===== src/rtl/memo_write_arbiter.sv =====
// Round-robin write arbiter for one shared register written by NREQ requesters.
// Supports locked multi-cycle ownership. All outputs come straight from registers.
module memo_write_arbiter #(
  parameter  int NREQ  = 4,
  parameter  int WIDTH = 8,
  localparam int IDXW  = $clog2(NREQ)
) (
  input  logic                  clk,
  input  logic                  rst_n,
  input  logic [NREQ-1:0]       req,
  input  logic [NREQ-1:0]       lock,
  input  logic [NREQ*WIDTH-1:0] wdata,
  output logic [NREQ-1:0]       gnt,
  output logic [IDXW-1:0]       owner,
  output logic [WIDTH-1:0]      q,
  output logic                  q_valid
);

  typedef enum logic {IDLE, HELD} state_t;

  state_t            state_reg, state_next;
  logic [IDXW-1:0]   ptr_reg, ptr_next;
  logic [NREQ-1:0]   gnt_reg, gnt_next;
  logic [IDXW-1:0]   owner_reg, owner_next;
  logic [WIDTH-1:0]  q_reg, q_next;
  logic              q_valid_reg, q_valid_next;

  logic [WIDTH-1:0]  wdata_arr [NREQ];
  logic              found;
  logic [IDXW-1:0]   win;
  logic [IDXW:0]     cand;

  for (genvar gi = 0; gi < NREQ; gi++) begin : g_unpack
    assign wdata_arr[gi] = wdata[gi*WIDTH +: WIDTH];
  end

  // First set request scanning from ptr, wrapping modulo NREQ (cand never reaches NREQ).
  always_comb begin
    found = 1'b0;
    win   = ptr_reg;
    cand  = '0;
    for (int k = 0; k < NREQ; k++) begin
      cand = {1'b0, ptr_reg} + (IDXW+1)'(k);
      if (cand >= (IDXW+1)'(NREQ))
        cand = cand - (IDXW+1)'(NREQ);
      if (!found && req[cand[IDXW-1:0]]) begin
        found = 1'b1;
        win   = cand[IDXW-1:0];
      end
    end
  end

  always_comb begin
    state_next   = state_reg;
    ptr_next     = ptr_reg;
    gnt_next     = gnt_reg;
    owner_next   = owner_reg;
    q_next       = q_reg;
    q_valid_next = 1'b0;
    case (state_reg)
      IDLE: begin
        if (found) begin
          gnt_next     = NREQ'(1) << win;
          owner_next   = win;
          q_next       = wdata_arr[win];
          q_valid_next = 1'b1;
          ptr_next     = (win == IDXW'(NREQ-1)) ? '0 : win + IDXW'(1);
          if (lock[win])
            state_next = HELD;
        end else begin
          gnt_next = '0;
        end
      end
      HELD: begin
        if (req[owner_reg] && lock[owner_reg]) begin
          q_next       = wdata_arr[owner_reg];
          q_valid_next = 1'b1;
        end else begin
          // Release edge: no arbitration here, so the next grant is one cycle later.
          state_next = IDLE;
          gnt_next   = '0;
        end
      end
      default: begin
        state_next = IDLE;
        gnt_next   = '0;
      end
    endcase
  end

  always_ff @(posedge clk or negedge rst_n) begin
    if (!rst_n) begin
      state_reg   <= IDLE;
      ptr_reg     <= '0;
      gnt_reg     <= '0;
      owner_reg   <= '0;
      q_reg       <= '0;
      q_valid_reg <= 1'b0;
    end else begin
      state_reg   <= state_next;
      ptr_reg     <= ptr_next;
      gnt_reg     <= gnt_next;
      owner_reg   <= owner_next;
      q_reg       <= q_next;
      q_valid_reg <= q_valid_next;
    end
  end

  assign gnt     = gnt_reg;
  assign owner   = owner_reg;
  assign q       = q_reg;
  assign q_valid = q_valid_reg;

endmodule


===== config.mk =====
export PLATFORM = ihp-sg13g2
export DESIGN_NAME = memo_write_arbiter
export DESIGN_NICKNAME = d
export VERILOG_FILES = /design/src/rtl/memo_write_arbiter.sv
export SDC_FILE = /design/constraint.sdc
export NUM_CORES = 1
export LEC_CHECK = 0
export ABC_AREA = 1
export ABC_CLOCK_PERIOD_IN_PS = 1500
export BUFFER_PORTS_ARGS = -buffer_cell sg13g2_buf_2
export CAP_MARGIN = 20
export CORE_MARGIN = 25
export CORE_UTILIZATION = 48
export CTS_CLUSTER_SIZE = 5
export DETAILED_ROUTE_END_ITERATION = 10
export GPL_ROUTABILITY_DRIVEN = 1
export PLACE_DENSITY = 0.78
export SYNTH_ARGS = -nofsm -noshare
export SYNTH_HDL_FRONTEND = slang
export SYNTH_SLANG_ARGS = --single-unit

===== constraint.sdc =====
create_clock -name clk -period 1.5 [get_ports clk]
set_clock_uncertainty 0.15 [all_clocks]
set_input_delay 0.075 -clock clk [delete_from_list [all_inputs] [get_ports clk]]
set_output_delay 0.075 -clock clk [all_outputs]
set_load 0.03 [all_outputs]

# Yosys cells after proc, flatten, opt, wreduce, memory -nomap -nowiden
# Index checks and enable logic that the tools add are counted.
# op_classes
magnitude_cmp	12
n_bitwise	3
reduce_logical	9
muxes	45
multipliers	0
div_mod_pow	0
shifts	1
n_eq_ne	4
n_addsub	8
# ops
operator	n
two-way mux 8 bit	6
binary-select mux 8 bit (select 2 bit)	2
< comparator 2 x 3 -> 1 bit, second input constant	6
two-way mux 2 bit	9
case mux 8 bit (2 select lines)	1
greater-or-equal comparator 3 bit, second input constant	5
two-way mux 1 bit	15
binary-select mux 1 bit (select 2 bit)	7
two-way mux 4 bit	2
case mux 4 bit (2 select lines)	1
subtractor 2 x 1 -> 2 bit, second input constant	4
adder 2 x 2 -> 3 bit, second input constant	2
NOT 2 -> 3 bit	2
logical AND 1 bit	4
!= test 2 bit, second input constant	2
case mux 1 bit (2 select lines)	2
AND reduction 2 bit	2
<< shifter 1 x 2 -> 4 bit, first input constant	1
adder 2 x 1 -> 3 bit, second input constant	1
greater-or-equal comparator 2 x 3 -> 1 bit, second input constant	1
zero test 1 bit	3
adder 2 x 1 -> 2 bit, second input constant	1
equality test 2 bit, second input constant	1
!= test 2 x 1 -> 1 bit, second input constant	1
NOT 1 bit	1
# totals
memories	0
reg_bits	18
in_bits	42
word_cells	88
ram_bits	0
rom_bits	0
out_inout_bits	15
latch_bits	0

# Logic depth before layout (Yosys ltp)
# Gate-level depths: netlist of the first run.
# depth
ltp_word	20
depth_mapped	19
ltp_nobuf	17

# Worst setup path after synthesis of the first run
# Ideal clock, no wire load.
# synth_timing
path_kind	register to register
start	register ptr_reg[0]
end	register state_reg
period_less_slack_ps	1705
n_path_buf	1
t_arrival_ps	1432
required_ps	1226
path_slack_ps	-205
stages_incl_launch_ff	13
setup_ps	124
cell_sequence	dfrbpq_1 -> buf_16 -> xnor2_1 -> nand2_1 -> o21ai_1 -> nand3_1 -> nand2_2 -> xnor2_1 -> nor2_2 -> nand2_1 -> nand3_1 -> nor2_1 -> nor2_1
# synth_between
elab_chain_cells	19
elab_cells_between_ends	42
cone_classes	add/sub: 7; order compare: 4; mux: 25; reduce/logical: 6
# synth_rtl
item	line	text
from (decl)	22	logic [IDXW-1:0] ptr_reg, ptr_next;
from (signal assigned)	101	ptr_reg <= ptr_next;
branches (longest 17 deep; another with adder 2 x 1 -> 3 bit)	-	
two-way mux 1 bit *	62	if (found) begin
case mux 1 bit (2 select lines) *	60	case (state_reg)
via state_next	21	state_t state_reg, state_next;
to (signal assigned)	100	state_reg <= state_next;
to (decl)	21	
# Mark *: on every way through the listed nets, which the timed path passes. The select of a mux whose other input is x is not followed.
# A chain may end at the register's enable or synchronous reset.

# Worst setup path in the final report of the first run
# layout_timing
start	register ptr_reg[0]
end	register q_reg[2], in the netlist q[2]
# layout_between
elab_chain_cells	20
elab_cells_between_ends	45
cone_classes	add/sub: 7; order compare: 4; eq/ne: 1; mux: 25; bitwise: 1; reduce/logical: 7
# layout_rtl
item	line	text
branches (longest 20 deep; another with adder 2 x 1 -> 3 bit)	-	
to (signal assigned)	104	q_reg <= q_next;
to (decl)	25	logic [WIDTH-1:0] q_reg, q_next;
# Parallel ways; which one is timed is not known. The select of a mux whose other input is x is not followed.

==> results of run 1 <==
[layout make-up]
cell class	count	area (um^2)
clock inverters	2	10.9
repair buffers	124	1130
clock buffers	5	72.6
inverters	31	185
fillers	311	1750
multi-input cells	211	1880
flip-flops and latches	18	885
[per-stage QoR]
| stage | hold WS [ns] | std cells |
|---|---|---|
| floorplan | 0.0220 | 272 |
| global placement | 0.129 | 368 |
| detailed placement | 0.131 | 368 |
| CTS | 0.0144 | 388 |
| global route | 0.0166 | 391 |
| finish | 0.0205 | 391 |
[cell families (layout without fill, tap and decap cells)]
group / after synthesis / after routing / share of synthesized area
muxes: 1 / 1 / 0.00608
xor gates and xnor gates: 4 / 4 / 0.0194
DFF: 18 / 18 / 0.295
AOI/OAI and AO/OA: 48 / 48 / 0.148
and+or+nand+nor: 158 / 158 / 0.424
buffers and inverters: 43 / 162 / 0.108
[final timing paths]
kind,from,to,slack (ns),depth (start not counted)
setup / recovery,ptr_reg[0],q[2],-0.33,18
hold / removal,wdata[30],q[6],0.02,5
hold reg to reg,q[3],q[3],0.14,2
setup reg to reg,ptr_reg[0],q[2],-0.33,18
max in group asynchronous,rst_n,gnt[2],0.55,3
min in group asynchronous,rst_n,state_reg,0.33,2
[worst max-delay path, cell delays in order, from the launching register on]
cell and delay (ns):
dfrbpq_2 0.21, buf_8 0.10, inv_8 0.03, nand2_1 0.07, nand3_1 0.06, nand2_2 0.07, buf_1 0.08, buf_1 0.07
buf_1 0.06, nand2_1 0.04, nand2_2 0.07, xnor2_1 0.16, buf_1 0.11, nor2_2 0.17, nand2_1 0.08, nor2b_1 0.08
nand2_1 0.04, nand2_1 0.05, nand2_1 0.03
[routing by layer]
| metal | vias up | share of wire | track usage |
|---|---|---|---|
| Metal2 | 919 | 0.53 | 0.188 |
| Metal1 | 1126 | - | - |
| Metal5 | - | 0 | 0 |
| Metal3 | 86 | 0.41 | 0.104 |
| Metal4 | 0 | 0.055 | 0 |
[cells in the final DEF, fill, tap and decap left out]
master	n
buf_2	67
nand2_1	64
buf_1	49
nand3_1	33
inv_1	30
nand2_2	24
a21oi_1	24
o21ai_1	21
dfrbpq_1	16
nor2b_1	11
nor2_1	10
nor3_1	7
buf_4	7
nor2_2	5
buf_8	5
xnor2_1	3
nor2b_2	2
inv_2	2
dfrbpq_2	2
inv_8	1
xor2_1	1
nand4_1	1
nand2b_1	1
mux2_1	1
a22oi_1	1
a21oi_2	1
a21o_1	1
dlygate4sd3_1	1
[repair_timing]
item	in CTS	in global routing
endpoints found under the hold margin	4	0
hold buffers	1	0
gates resized for setup	21	19
pin swaps	26	21
setup buffers	12	6
setup endpoints to repair	17	18
==> results.sh, run 1 <==
export IMPL_synthTopCellsByArea="dfrbpq_1, nand2_1, nand3_1"
export IMPL_cap_violations=0
export IMPL_ys_types=25
export IMPL_max_slew_margin_rel=0.902
export IMPL_die_area_mm2=0.0166
export IMPL_end_kind="flop"
export IMPL_place_gp_congestion=0.484
export IMPL_maxSlewViolCount=0
export IMPL_dr_pass1_iters=4
export IMPL_post_route_util=0.704
export IMPL_core_area_mm2=0.00591
export IMPL_syn_nets=314
export IMPL_drt_iter0_drc=122
export IMPL_clock_latency_ns=0.19
export IMPL_cp_start_kind="flop"
export IMPL_fin_setup_tns_ns=-4.29
export IMPL_netlist_area_mm2=0.00299
export IMPL_die_w_um=129
export IMPL_dp_hpwl_um=6850
export IMPL_yosysTopAreaCellShare=0.295
export IMPL_routed_wl_um=8480
export IMPL_overflow=0
export IMPL_preCtsSetupSlack_ns=-0.310
export IMPL_fin_nets=433
export IMPL_grt_max_degree=9
export IMPL_cts_root_buf="buf_4"
export IMPL_worst_ep_required_time_ns=1.42
export IMPL_drc_errors=0
export IMPL_fanout_violations=0
export IMPL_finalWorstSetupSlack_ns=-0.329
export IMPL_critPathKind="flop to flop"
export IMPL_synth_area_per_cell_um2=11.0
export IMPL_setup_viol=17
export IMPL_io_buffers=56
export IMPL_grt_util_all_layers=0.0704
export IMPL_hold_class="input port to flop"
export IMPL_hold_viol=0
export IMPL_synth_ff_type="dfrbpq_1"
export IMPL_dpl_cell_area_mm2=0.00381
export IMPL_synth_warning_count=1
export IMPL_status="finished, violations left"
export IMPL_violations="negative setup slack"
export IMPL_antenna_found_initial=0
export IMPL_viasPerCell=5.45
export IMPL_ios=57
export IMPL_yosys_area_top_type="dfrbpq_1"
export IMPL_taps=0
export IMPL_cts_tree="done"
export IMPL_rows=20
export IMPL_wl_metal2_um=4500
export IMPL_design_area_mm2=0.00416
export IMPL_grt_pass1_vias=2140
export IMPL_wl_per_cell_um=21.7
export IMPL_antenna_cells=0
export IMPL_fin_crit_sh=1.22
export IMPL_synthCells=272
export IMPL_path_max_fanout=8
export IMPL_die_h_um=129
export IMPL_final_antenna_net_count=0
export IMPL_largest_reg_flops=8
export IMPL_metal3_length_um=3510
export IMPL_rsz0062_at_grt="yes"
export IMPL_seq_area_frac_synth=0.295
export IMPL_vias=2131
export IMPL_cp_arrival_ns=1.75
export IMPL_tightest_slew_ns=0.247
export IMPL_cts_buffer_depth=2
export IMPL_drive_above_1_share=0.297
export IMPL_period_minus_slack_ns=1.83
export IMPL_cts_htree_levels=2
export IMPL_synth_seq_cells=18
export IMPL_grt_pass1_wl_um=13000
export IMPL_dr_wl_metal4_um=469
export IMPL_start_util=0.505
export IMPL_ys_top_cells_by_count="nand2_1, nand3_1, inv_1"
export IMPL_area_growth_synth_to_final_pct=39.4
export IMPL_path_clk_slew_ns=0.04
export IMPL_clock_sinks=18
export IMPL_fmax_mhz=547
export IMPL_yosysMostFrequentCell="nand2_1"
export IMPL_numCtsBuffers=5
Power of run 1 is not shown: default switching activity piles up to over one toggle a cycle in this logic, so the estimate is an artifact.
==> run 2: changes to the inputs <==
--- a/config.mk
+++ b/config.mk
@@ -9,7 +9,7 @@
 export ABC_CLOCK_PERIOD_IN_PS = 1500
 export BUFFER_PORTS_ARGS = -buffer_cell sg13g2_buf_2
 export CAP_MARGIN = 20
-export CORE_MARGIN = 25
+export CORE_MARGIN = 18
 export CORE_UTILIZATION = 48
 export CTS_CLUSTER_SIZE = 5
 export DETAILED_ROUTE_END_ITERATION = 10
==> run 2 against run 1 <==
- design area is 2.6% higher
- global-route usage rose by 1.7 points
- first-iteration DRC count increased by 63%
- maximum frequency hardly changed
- setup slack improved by 0.0013 ns
- the flow still finishes with violations (negative setup slack)
- sequential share of layout area shrank 0.53 points
- critical path depth decreased by 3
- non-clock buffer count is 8 higher
- highest routed layer unchanged
- clock-buffer cell count up 1
- worst hold slack got worse by 0.0013 ns
- die area decreased by 21%
- register-to-register slack is essentially flat
==> results.sh, run 2 (synthesized netlist as in run 1, its figures left out) <==
export IMPL_status="finished, violations left"
export IMPL_violations="negative setup slack"
export IMPL_rows=20
export IMPL_die_area_mm2=0.0132
export IMPL_taps=0
export IMPL_finalWorstSetupSlack_ns=-0.328
export IMPL_dr_pass1_iters=4
export IMPL_timing_rr_start="ptr_reg[0]"
export IMPL_critPathKind="flop to flop"
export IMPL_core_area_mm2=0.00591
export IMPL_routed_wl_um=8530
export IMPL_end_kind="flop"
export IMPL_wl_metal2_um=4540
export IMPL_critPathLaunch="ptr_reg[0]"
export IMPL_ff2ff_path_depth=15
export IMPL_grt_max_degree=9
export IMPL_grt_pass1_vias=2142
export IMPL_setup_viol=17
export IMPL_drt_iter0_drc=199
export IMPL_post_route_util=0.722
export IMPL_multi_input_area_mm2=0.00187
export IMPL_drive_above_1_share=0.298
export IMPL_fin_crit_sh=1.22
export IMPL_final_seq_area_um2=885
export IMPL_dp_hpwl_um=6530
export IMPL_cpLargestDelayFamily="simple AND/OR/NAND/NOR gates"
export IMPL_ios=57
export IMPL_clock_latency_ns=0.19
export IMPL_critPathBufInv=4
export IMPL_grt_util_all_layers=0.0873
export IMPL_io_buffers=56
export IMPL_reg2reg_to="q[4]"
export IMPL_cts_root_buf="buf_4"
export IMPL_tightest_slew_ns=0.224
export IMPL_max_stage_delay_ns=0.25
export IMPL_place_inst=375
export IMPL_dr_wl_metal4_um=540
export IMPL_overflow=0
export IMPL_fin_nets=441
export IMPL_hold_class="input port to flop"
export IMPL_fin_cells=400
export IMPL_area_growth_synth_to_final_pct=43.0
export IMPL_cts_buffer_depth=2
export IMPL_fanout_violations=0
export IMPL_period_minus_slack_ns=1.83
export IMPL_cp_num_cells=15
export IMPL_viasPerCell=5.55
export IMPL_endpoint="q[4]"
export IMPL_antenna_cells=0
export IMPL_die_w_um=115
export IMPL_rsz0062_at_grt="yes"
export IMPL_maxSlewViolCount=0
export IMPL_final_common_cell="nand2_1"
export IMPL_crit_top_cell="nand2_1"
export IMPL_grt_pass1_wl_um=12700
export IMPL_metal3_length_um=3450
export IMPL_reg2reg_slack_ns=-0.33
export IMPL_drc_errors=0
export IMPL_nFillCells=324
export IMPL_fmax_mhz=547
export IMPL_path_clk_slew_ns=0.05
export IMPL_start_util=0.505
export IMPL_clock_sinks=18
export IMPL_antenna_found_initial=0
export IMPL_path_max_fanout=8
export IMPL_crit_path_cell_trace="buf_8 -> nor2_1 -> nor2_2 -> o21ai_1 -> nand3_1 -> buf_4 -> buf_1 -> nand3_1 -> nand2_2 -> nor2_2 -> buf_8 -> a21oi_1 -> nand2_1 -> nand2_1 -> nand2_1"
export IMPL_cts_tree="done"
export IMPL_worst_path_max_delay_cell="dfrbpq_2"
export IMPL_cts_htree_levels=2
export IMPL_vias=2218
export IMPL_hold_depth=5
export IMPL_largest_reg_flops=8
export IMPL_cp_start_kind="flop"
export IMPL_hold_viol=0
export IMPL_cap_violations=0
export IMPL_die_h_um=115
export IMPL_max_slew_margin_rel=0.911
export IMPL_cp_arrival_ns=1.75
export IMPL_wl_per_cell_um=21.3
export IMPL_numCtsBuffers=5
export IMPL_final_antenna_net_count=0
export IMPL_place_gp_congestion=0.482
export IMPL_final_cell_mix="nand2_1, buf_2, buf_1, nand3_1, inv_1"
export IMPL_worst_ep_required_time_ns=1.42
## run 2: cell count changes in the layout (fill, tap and decap cells not counted), moves of 2 or more
| cell | before | now |
|---|---|---|
| buf_2 | 67 | 70 |
| inv_2 | 2 | 4 |
| buf_8 | 5 | 8 |
| nor2b_1 | 11 | 8 |
| nand2_1 | 64 | 72 |
| nand2_2 | 24 | 16 |
| buf_1 | 49 | 52 |
| nor2b_2 | 2 | 5 |
| inv_1 | 30 | 28 |
## run 2: worst min-delay path, delay by kind of cell
family	cells	cell delay (ns)
buffers and inverters	1	0.06
and+or+nand+nor	4	0.20
## run 2: worst min path at each step
stage | start | to
after global routing | wdata[9] | q[1]
final | lock[2] | state_reg
after floorplan | rst_n | gnt[0]
after CTS | wdata[7] | q[7]
after global placement | q[4] | q[4]
after detailed placement | q[6] | q[6]
## run 2: what timing repair did
action,4_1_cts,5_1_grt
hold buffers,1,0
setup buffers,8,9
pin swaps,8,14
gates resized for setup,7,34
cloned,0,0
endpoints found under the setup margin,17,18
hold endpoints to repair,5,0
## run 2: stage by stage
step                      setup slack, ns  area [um^2]  setup TNS [ns]  hold slack [ns]
final                              -0.328         4270           -4.43           0.0192
after global routing               -0.450         4270           -6.24           0.0181
after CTS                          -0.273         4040           -3.72          0.00381
after detailed placement           -0.291         3850           -3.69            0.132
after global placement             -0.209         3850           -2.43            0.132
after floorplan                    -0.177         3000           -1.49           0.0220
## run 2: metal layers
layer / global-route usage / vias to the layer above / part of all wire
Metal5: 0 / - / 0
Metal3: 0.129 / 92 / 0.40
Metal1: - / 1143 / -
Metal4: 0.00220 / 0 / 0.063
Metal2: 0.231 / 983 / 0.53
## run 2: area by class of cell
cell class | count | share of cell area
Inverter | 31 | 0.0442
Multi-Input combinational cell | 211 | 0.437
Sequential cell | 18 | 0.207
Clock inverter | 2 | 0.00255
Clock buffer | 6 | 0.0187
Timing Repair Buffer | 132 | 0.290
Power of run 2 is left out for the same reason.
==> run 3: changes to the inputs <==
--- a/config.mk
+++ b/config.mk
@@ -9,6 +9,7 @@
 export ABC_CLOCK_PERIOD_IN_PS = 1500
 export BUFFER_PORTS_ARGS = -buffer_cell sg13g2_buf_2
 export CAP_MARGIN = 20
+export CORE_ASPECT_RATIO = 0.75
 export CORE_MARGIN = 18
 export CORE_UTILIZATION = 48
 export CTS_CLUSTER_SIZE = 5
==> run 3 against run 2 <==
- the run still ends with negative setup slack unresolved
- maximum frequency shrank 0.16%
- register-to-register slack is essentially flat
- clock-buffer cell count is the same
- critical path depth increased by 2
- largest cell class unchanged
- critical endpoint is now q[1]
- via count shrank 3.1%
- highest routed layer unchanged
==> results.sh, run 3 (synthesized netlist as in run 1, its figures left out) <==
export IMPL_status="finished, violations left"
export IMPL_violations="negative setup slack"
export IMPL_vias=2149
export IMPL_drt_iter0_drc=134
export IMPL_wl_per_cell_um=21.2
export IMPL_dr_pass1_iters=4
export IMPL_drc_errors=0
export IMPL_rows=17
export IMPL_setup_viol=17
export IMPL_end_kind="flop"
export IMPL_die_area_mm2=0.0133
export IMPL_tightest_slew_ns=0.217
export IMPL_area_growth_synth_to_final_pct=39.9
export IMPL_overflow=0
export IMPL_grt_pass1_wl_um=13000
export IMPL_viasPerCell=5.47
export IMPL_largest_reg_flops=8
export IMPL_cp_arrival_ns=1.75
export IMPL_numCtsBuffers=5
export IMPL_die_h_um=104
export IMPL_fmax_mhz=546
export IMPL_worst_path_max_delay_cell="dfrbpq_2"
export IMPL_grt_util_all_layers=0.0869
export IMPL_hold_class="input port to flop"
export IMPL_grt_pass1_vias=2201
export IMPL_drive_above_1_share=0.308
export IMPL_clock_sinks=18
export IMPL_routed_wl_um=8340
export IMPL_max_slew_margin_rel=0.914
export IMPL_final_common_cell="buf_2"
export IMPL_grt_max_degree=9
export IMPL_cts_buffer_depth=2
export IMPL_final_cell_mix="buf_2, nand2_1, buf_1, nand3_1, inv_1"
export IMPL_path_max_fanout=8
export IMPL_finalWorstSetupSlack_ns=-0.331
export IMPL_cts_htree_levels=2
export IMPL_hold_viol=0
export IMPL_rsz0062_at_grt="yes"
export IMPL_preCtsSetupSlack_ns=-0.331
export IMPL_taps=0
export IMPL_period_minus_slack_ns=1.83
export IMPL_dp_hpwl_um=6590
export IMPL_crit_top_cell="nand2_2"
export IMPL_io_buffers=56
export IMPL_cap_violations=0
export IMPL_crit_path_cell_trace="buf_8 -> inv_8 -> nand2_2 -> nand3_1 -> nand2_2 -> nor2b_2 -> nand3_1 -> nand2_2 -> buf_2 -> xnor2_1 -> buf_2 -> nand3_1 -> nand2_1 -> nor2b_1 -> nand2_1 -> nand2_2 -> nand2_2"
export IMPL_ios=57
export IMPL_place_gp_congestion=0.508
export IMPL_cp_start_kind="flop"
export IMPL_fin_nets=434
export IMPL_fin_crit_sh=1.22
export IMPL_start_util=0.512
export IMPL_cts_tree="done"
export IMPL_antenna_cells=0
export IMPL_die_w_um=127
export IMPL_antenna_found_initial=0
export IMPL_final_antenna_net_count=0
export IMPL_path_clk_slew_ns=0.05
export IMPL_fanout_violations=0
export IMPL_max_stage_delay_ns=0.22
export IMPL_worst_ep_required_time_ns=1.42
export IMPL_cts_root_buf="buf_4"
export IMPL_critPathKind="flop to flop"
export IMPL_maxSlewViolCount=0
export IMPL_clock_latency_ns=0.19
export IMPL_core_area_mm2=0.00583
==> run 3: changes by cell type in the layout (fill, tap and decap cells not counted), moves of 2 or more <==
cell / before / now
nand2_1: 72 / 66
buf_1: 52 / 45
buf_8: 8 / 4
inv_2: 4 / 2
nand2_2: 16 / 22
buf_2: 70 / 74
inv_1: 28 / 30
==> run 3: worst max-delay path: cells and delay by family, from the launching register on <==
| family | cells | cell delay [ns] |
|---|---|---|
| and+or+nand+nor | 12 | 0.85 |
| buffers and inverters | 4 | 0.36 |
| xor gates and xnor gates | 1 | 0.14 |
| DFF | 1 | 0.22 |
==> run 3: worst paths after layout <==
kind                            startpoint     end  slack (ns)  cells after the start
worst min register to register        q[4]    q[4]        0.14                      2
worst max register to register  ptr_reg[0]    q[1]       -0.33                     17
min in group asynchronous            rst_n    q[6]        0.31                      2
worst min-delay path              wdata[5]    q[5]        0.02                      5
worst max-delay path            ptr_reg[0]    q[1]       -0.33                     17
max in group asynchronous            rst_n  gnt[3]        0.60                      3
==> run 3: per-stage QoR <==
step / instance area, um^2 / cells / hold slack, ns / setup TNS (ns) / util
finish: 4180 / 393 / 0.0190 / -4.13 / 0.717
global route: 4180 / 393 / 0.0239 / -5.94 / 0.717
global placement: 3830 / 372 / 0.131 / -3.26 / 0.657
detailed placement: 3830 / 372 / 0.132 / -3.79 / 0.657
CTS: 4080 / 389 / 0.00671 / -3.05 / 0.701
floorplan: 3000 / 272 / 0.0220 / -1.49 / -
==> run 3: metal layers <==
layer	up-vias	global-route usage	routed length, um
Metal1	1127	-	-
Metal2	950	0.209	4110
Metal3	72	0.146	3920
Metal4	0	0	310
Metal5	-	0	0
==> run 3: cell type report <==
class,count,area [um^2]
multi-input combinational,211,1890
fill,305,1650
timing repair buffer,125,1130
sequential,18,884
inverter,31,185
clock buffer,6,79.8
clock inverter,2,10.9
==> run 3: what timing repair did <==
item | 4_1_cts | 5_1_grt
gates resized for setup | 22 | 18
setup buffers | 8 | 4
pin swaps | 24 | 17
hold endpoints to repair | 5 | 0
setup endpoints to repair | 17 | 17
hold buffers | 2 | 0
Power of run 3 is left out for the same reason.
